File: src/rtl/idli_fetch_m.sv
// SQI instruction fetch: streams 16-bit encodings from serial flash, one per 4-cycle window.
// Define IDLI_FETCH_STALL_EN to honour i_ex_stall (adds the WAIT state).
module idli_fetch_m #(
    parameter logic [15:0] RESET_PC = 16'h0000
) (
    input  logic        i_ex_gck,
    input  logic        i_ex_rst_n,
    output logic [1:0]  o_ex_ctr,
    output logic [3:0]  o_ex_enc,
    output logic        o_ex_enc_vld,
    input  logic        i_ex_stall,
    input  logic        i_ex_redirect,
    input  logic [15:0] i_ex_redirect_pc,
    output logic        o_mem_cs_n,
    output logic [3:0]  o_mem_sio,
    output logic        o_mem_sio_oe,
    input  logic [3:0]  i_mem_sio
);

`ifdef IDLI_FETCH_STALL_EN
    typedef enum logic [2:0] {StIdle, StCmd, StAddr, StDummy, StData, StWait} state_e;
`else
    typedef enum logic [2:0] {StIdle, StCmd, StAddr, StDummy, StData} state_e;
`endif

    state_e      state_q, state_d;
    logic [1:0]  ctr_q, ctr_d;
    logic [2:0]  idx_q, idx_d;
    logic [15:0] pc_q, pc_d;
    logic [15:0] cap_q, cap_d;
    logic [15:0] enc_q, enc_d;
    logic        vld_q, vld_d;
    logic        boot_q, boot_d;
    logic        start_q, start_d;
    logic        cs_n_q, cs_n_d;
    logic        oe_q, oe_d;
    logic [3:0]  sio_q, sio_d;
    logic        win_end;
    logic        stall_hold;
    logic        restart;
    logic [15:0] restart_pc;
    logic [23:0] addr;

`ifdef IDLI_FETCH_STALL_EN
    assign stall_hold = i_ex_stall & vld_q;
`else
    logic unused_stall;
    assign unused_stall = i_ex_stall;
    assign stall_hold   = 1'b0;
`endif

    assign win_end = (ctr_q == 2'd3);

    always_comb begin
        ctr_d      = ctr_q + 2'd1;
        state_d    = state_q;
        idx_d      = idx_q;
        pc_d       = pc_q;
        cap_d      = cap_q;
        enc_d      = enc_q;
        vld_d      = vld_q;
        boot_d     = boot_q;
        start_d    = start_q;
        restart    = 1'b0;
        restart_pc = pc_q;

        unique case (state_q)
            StIdle: begin
                if (start_q && ctr_q == 2'd1) begin
                    state_d = StCmd;
                    start_d = 1'b0;
                end
            end
            StCmd: begin
                if (win_end) begin
                    state_d = StAddr;
                    idx_d   = 3'd0;
                end
            end
            StAddr: begin
                idx_d = idx_q + 3'd1;
                if (idx_q == 3'd5) state_d = StDummy;
            end
            StDummy: begin
                if (win_end) state_d = StData;
            end
            StData: begin
                // Flash returns the low byte first, each byte MS nibble first.
                unique case (ctr_q)
                    2'd0: cap_d[7:4]   = i_mem_sio;
                    2'd1: cap_d[3:0]   = i_mem_sio;
                    2'd2: cap_d[15:12] = i_mem_sio;
                    2'd3: cap_d[11:8]  = i_mem_sio;
                    default: ;
                endcase
                if (win_end && !stall_hold) begin
                    enc_d = {cap_q[15:12], i_mem_sio, cap_q[7:0]};
                    vld_d = 1'b1;
                    pc_d  = pc_q + 16'd1;
                end
`ifdef IDLI_FETCH_STALL_EN
                // pc_q already names the word after the held one; the in-flight word is dropped.
                if (win_end && stall_hold) state_d = StWait;
`endif
            end
`ifdef IDLI_FETCH_STALL_EN
            StWait: begin
                if (win_end && !i_ex_stall) restart = 1'b1;
            end
`endif
            default: state_d = StIdle;
        endcase

        if (win_end && (boot_q || i_ex_redirect)) begin
            restart    = 1'b1;
            restart_pc = boot_q ? RESET_PC : i_ex_redirect_pc;
        end

        if (restart) begin
            state_d = StIdle;
            start_d = 1'b1;
            boot_d  = 1'b0;
            pc_d    = restart_pc;
            vld_d   = 1'b0;
            enc_d   = '0;
            cap_d   = '0;
        end

        // Pin values for the coming cycle, derived from the coming state.
        addr   = {7'b0, pc_d, 1'b0};
        cs_n_d = 1'b1;
        oe_d   = 1'b0;
        sio_d  = 4'h0;
        unique case (state_d)
            StCmd: begin
                cs_n_d = 1'b0;
                oe_d   = 1'b1;
                sio_d  = (ctr_d == 2'd3) ? 4'h3 : 4'h0;
            end
            StAddr: begin
                cs_n_d = 1'b0;
                oe_d   = 1'b1;
                unique case (idx_d)
                    3'd0:    sio_d = addr[23:20];
                    3'd1:    sio_d = addr[19:16];
                    3'd2:    sio_d = addr[15:12];
                    3'd3:    sio_d = addr[11:8];
                    3'd4:    sio_d = addr[7:4];
                    default: sio_d = addr[3:0];
                endcase
            end
            StDummy, StData: cs_n_d = 1'b0;
            default: ;
        endcase
    end

    always_ff @(posedge i_ex_gck or negedge i_ex_rst_n) begin
        if (!i_ex_rst_n) begin
            state_q <= StIdle;
            ctr_q   <= 2'd0;
            idx_q   <= 3'd0;
            pc_q    <= RESET_PC;
            cap_q   <= '0;
            enc_q   <= '0;
            vld_q   <= 1'b0;
            boot_q  <= 1'b1;
            start_q <= 1'b0;
            cs_n_q  <= 1'b1;
            oe_q    <= 1'b0;
            sio_q   <= 4'h0;
        end else begin
            state_q <= state_d;
            ctr_q   <= ctr_d;
            idx_q   <= idx_d;
            pc_q    <= pc_d;
            cap_q   <= cap_d;
            enc_q   <= enc_d;
            vld_q   <= vld_d;
            boot_q  <= boot_d;
            start_q <= start_d;
            cs_n_q  <= cs_n_d;
            oe_q    <= oe_d;
            sio_q   <= sio_d;
        end
    end

    assign o_ex_ctr     = ctr_q;
    assign o_ex_enc     = enc_q[{ctr_q, 2'b00} +: 4];
    assign o_ex_enc_vld = vld_q;
    assign o_mem_cs_n   = cs_n_q;
    assign o_mem_sio    = sio_q;
    assign o_mem_sio_oe = oe_q;

endmodule

File: config.mk
export PLATFORM = ihp-sg13g2
export DESIGN_NAME = idli_fetch_m
export DESIGN_NICKNAME = d
export VERILOG_FILES = /design/src/rtl/idli_fetch_m.sv
export SDC_FILE = /design/constraint.sdc
export NUM_CORES = 1
export LEC_CHECK = 0
export BUFFER_PORTS_ARGS = -buffer_cell sg13g2_buf_2
export CORE_MARGIN = 20
export CORE_UTILIZATION = 43
export CTS_BUF_LIST = sg13g2_buf_4 sg13g2_buf_8
export CTS_CLUSTER_SIZE = 8
export DETAILED_ROUTE_END_ITERATION = 10
export PLACE_DENSITY = 0.64
export SYNTH_ARGS = -nofsm -noshare
export SYNTH_HDL_FRONTEND = slang
export SYNTH_SLANG_ARGS = --single-unit
File: constraint.sdc
create_clock -name i_ex_gck -period 1.6 [get_ports i_ex_gck]
set_input_delay 0.16 -clock i_ex_gck [delete_from_list [all_inputs] [get_ports i_ex_gck]]
set_output_delay 0.16 -clock i_ex_gck [all_outputs]
set_load 0.005 [all_outputs]
==> results.yml <==
logic_synthesis:
  synth_area_leader_cell: "dfrbpq_1"
  synth_fp_nets: 366
  synth_comb_area_leader: "simple AND/OR/NAND/NOR gates"
  synthMuxAreaShare_pct: 4.243
  synth_area_leaders: "dfrbpq_1, a22oi_1, nand2_1"
  yosysWarnings: 1
  ys_seq_elements: 61
  synth_ff_type: "dfrbpq_1"
  synth_compound_area_share_pct: 13.66
  syn_area_sq_mm: 0.005732
  synthCells: 342
  avgSynthCellArea_sq_um: 16.76
  synth_cell_type_count: 33
  synth_top_cell_area_share_pct: 52.15
  yosysSeqAreaShare_pct: 52.15
  synthXorXnorAreaFrac_pct: 2.533
  yosys.area_share.simple_pct: 22.51
timing:
  post-route-min-period_ps: 1522
  timing.final.crit_share_pct: 95.14
  slew_viol_final: 0
  setup_viol: 0
  clock_skew_ps: 5.549
  fmax_mhz: 656.9
  setup_tns_ps: 0
  max_slew_margin_pct: 90.09
  tightest_slew_ps: 248.4
  rsz0062_at_grt: "no"
  hold_viol_final: 0
  drv_fanout: 1
layout:
  design_area_sq_mm: 0.006662
  fin_util_pct: 52.76
  diodes: 0
  mostFrequentLayoutCells: "dfrbpq_1, buf_2, buf_1, nand2_1, inv_1"
  final_common_cell: "dfrbpq_1"
  syn_to_final_growth_pct: 16.24
  fill_cells: 732
  drive_above_1_share_pct: 15.26
  final_nets: 449
setup_path:
  path_max_fanout: 5
  worstSetupPathType: "register to register"
  endpoint_kind: "register"
  cp.arrival_ps: 1720
  worstPathRequired_ps: 1800
  start_kind: "register"
route:
  dr_total_vias: 2689
  wl_mm: 11.13
  first_pass_iters: 4
  ant_nets: 0
  drt_iter0_markers: 123
  wl_per_cell_microns: 26.12
  wl_metal2_mm: 5.794
  drc: 0
  metal4_length_microns: 319
  routed_via_density: 6.312
  metal3RoutedLength_mm: 5.013
place:
  place_area_sq_mm: 0.006216
  hpwl_mm: 8.666
  gp_congestion: 0.4780
  io_buffers: 35
status:
  violations: "fanout limit"
  status: "finished with violations"
grt:
  grt_usage_pct: 6.588
  antenna_found_initial: 0
  grt_max_degree: 17
  grt_pass1_vias: 2801
  grt.overflow.total: 0
  grt_pass1_wl_mm: 17.63
clocking:
  h-tree-depth: 4
  clkLatencyLatePin_ps: 330
  cts.sinks: 61
  clk_pin_slew_ps: 30
  cts_buffer_depth: 2
  numCtsBuffers: 17
  ctsHoldBuffers: 0
  cts-root-buf: "buf_4"
  cts_tree: "built"
die:
  io_pins: 37
  start_util_pct: 45.39
  tapCellCount: 0
  coreArea_sq_mm: 0.01263
  dieWidth_microns: 155.5
  die_h_microns: 155.5
  die_area_sq_mm: 0.02417
  rows: 29
power:
  power_leakage_nw: 402.4
  peakVddDrop_uv: 7337
  power_density_mw_per_mm2: 632.0
run:
  drv_cap: 0
hold_path:
  hold_class: "primary input to register"
routing by layer:
metal / track usage (%) / up-vias / part of all wire, %
Metal2: 16.13 / 1212 / 52
Metal3: 10.76 / 51 / 45
Metal5: 0 / - / 0
Metal4: 0.09569 / 0 / 2.9
Metal1: - / 1426 / -
synthesized netlist by cell type, types with 3 or more instances:
cell type,instances
mux4_1,4
buf_1,11
a221oi_1,3
nand3b_1,5
or2_1,4
nand3_1,21
nor4_1,6
and3_1,4
and2_1,7
buf_2,4
nand2_1,33
xnor2_1,3
nand4_1,7
inv_1,26
nor3_1,5
o21ai_1,20
nand2b_1,18
nor2b_1,7
xor2_1,7
dfrbpq_1,61
a22oi_1,26
a21oi_1,26
nor2_1,18
mux2_1,5
cell type report:
cell class / count / area, sq um / share of cell area [%]
inverters: 26 / 141.5 / 2.124
clock buffers: 17 / 391.9 / 5.882
repair buffers: 80 / 656.8 / 9.858
clock inverters: 3 / 16.33 / 0.2451
flip-flops and latches: 61 / 2988 / 44.85
multi-input cells: 239 / 2468 / 37.04
final timing paths:
kind / cells past startpoint / to / from / slack (ps)
setup / recovery: 8 / o_mem_sio[2] / pc_q[3] / 80
hold / removal: 3 / cap_q[15] / i_mem_sio[3] / 30
setup reg to reg: 8 / o_mem_sio[2] / pc_q[3] / 80
hold reg to reg: 2 / enc_q[5] / cap_q[5] / 300
max in group asynchronous: 3 / o_mem_sio[1] / i_ex_rst_n / 1080
min in group asynchronous: 1 / cap_q[5] / i_ex_rst_n / 80
sequential cells by signal (all words and copies together) (netlist names):
name	count
o_ex_ctr	2
o_mem_sio_oe	1
enc_q	16
pc_q	16
idx_q	3
cap_q	12
state_q	3
boot_q	1
o_mem_cs_n	1
o_mem_sio	4
start_q	1
o_ex_enc_vld	1
kinds of logic after synthesis:
logic type      after synthesis
compound gates               78
simple gates                142
xor+xnor                     10
mux                           9
flops                        61
buf+inv                      42
per-stage QoR:
stage	std cells	power (W)	setup WS [ps]	hold slack (ps)
final	426	0.004210	77.73	28.07
after global routing	426	0.004379	9.628	5.384
after CTS	422	0.004231	61.99	11.33
after detailed placement	402	0.003034	117.3	290.5
after global placement	402	0.003019	160.6	284.0
after floorplan	342	0.002831	305.0	257.0
report_power, final:
| group | switching [W] | internal (W) |
|---|---|---|
| clock | 0.000433 | 0.000757 |
| sequential | 0.0000881 | 0.00229 |
| combinational | 0.000350 | 0.000288 |
worst max-delay path: stages (launching register included):
cell and delay [ps]:
dfrbpq_1 230, and3_2 190, nand4_1 200, buf_1 120
nor4_1 210, mux2_1 220, nand2_1 50, a22oi_1 80
a21oi_1 90
timing repair:
item,4_1_cts,5_1_grt
setup buffers,0,4
setup endpoints to repair,0,4
resized for setup,0,3
Power figures use the tool's default switching activity.
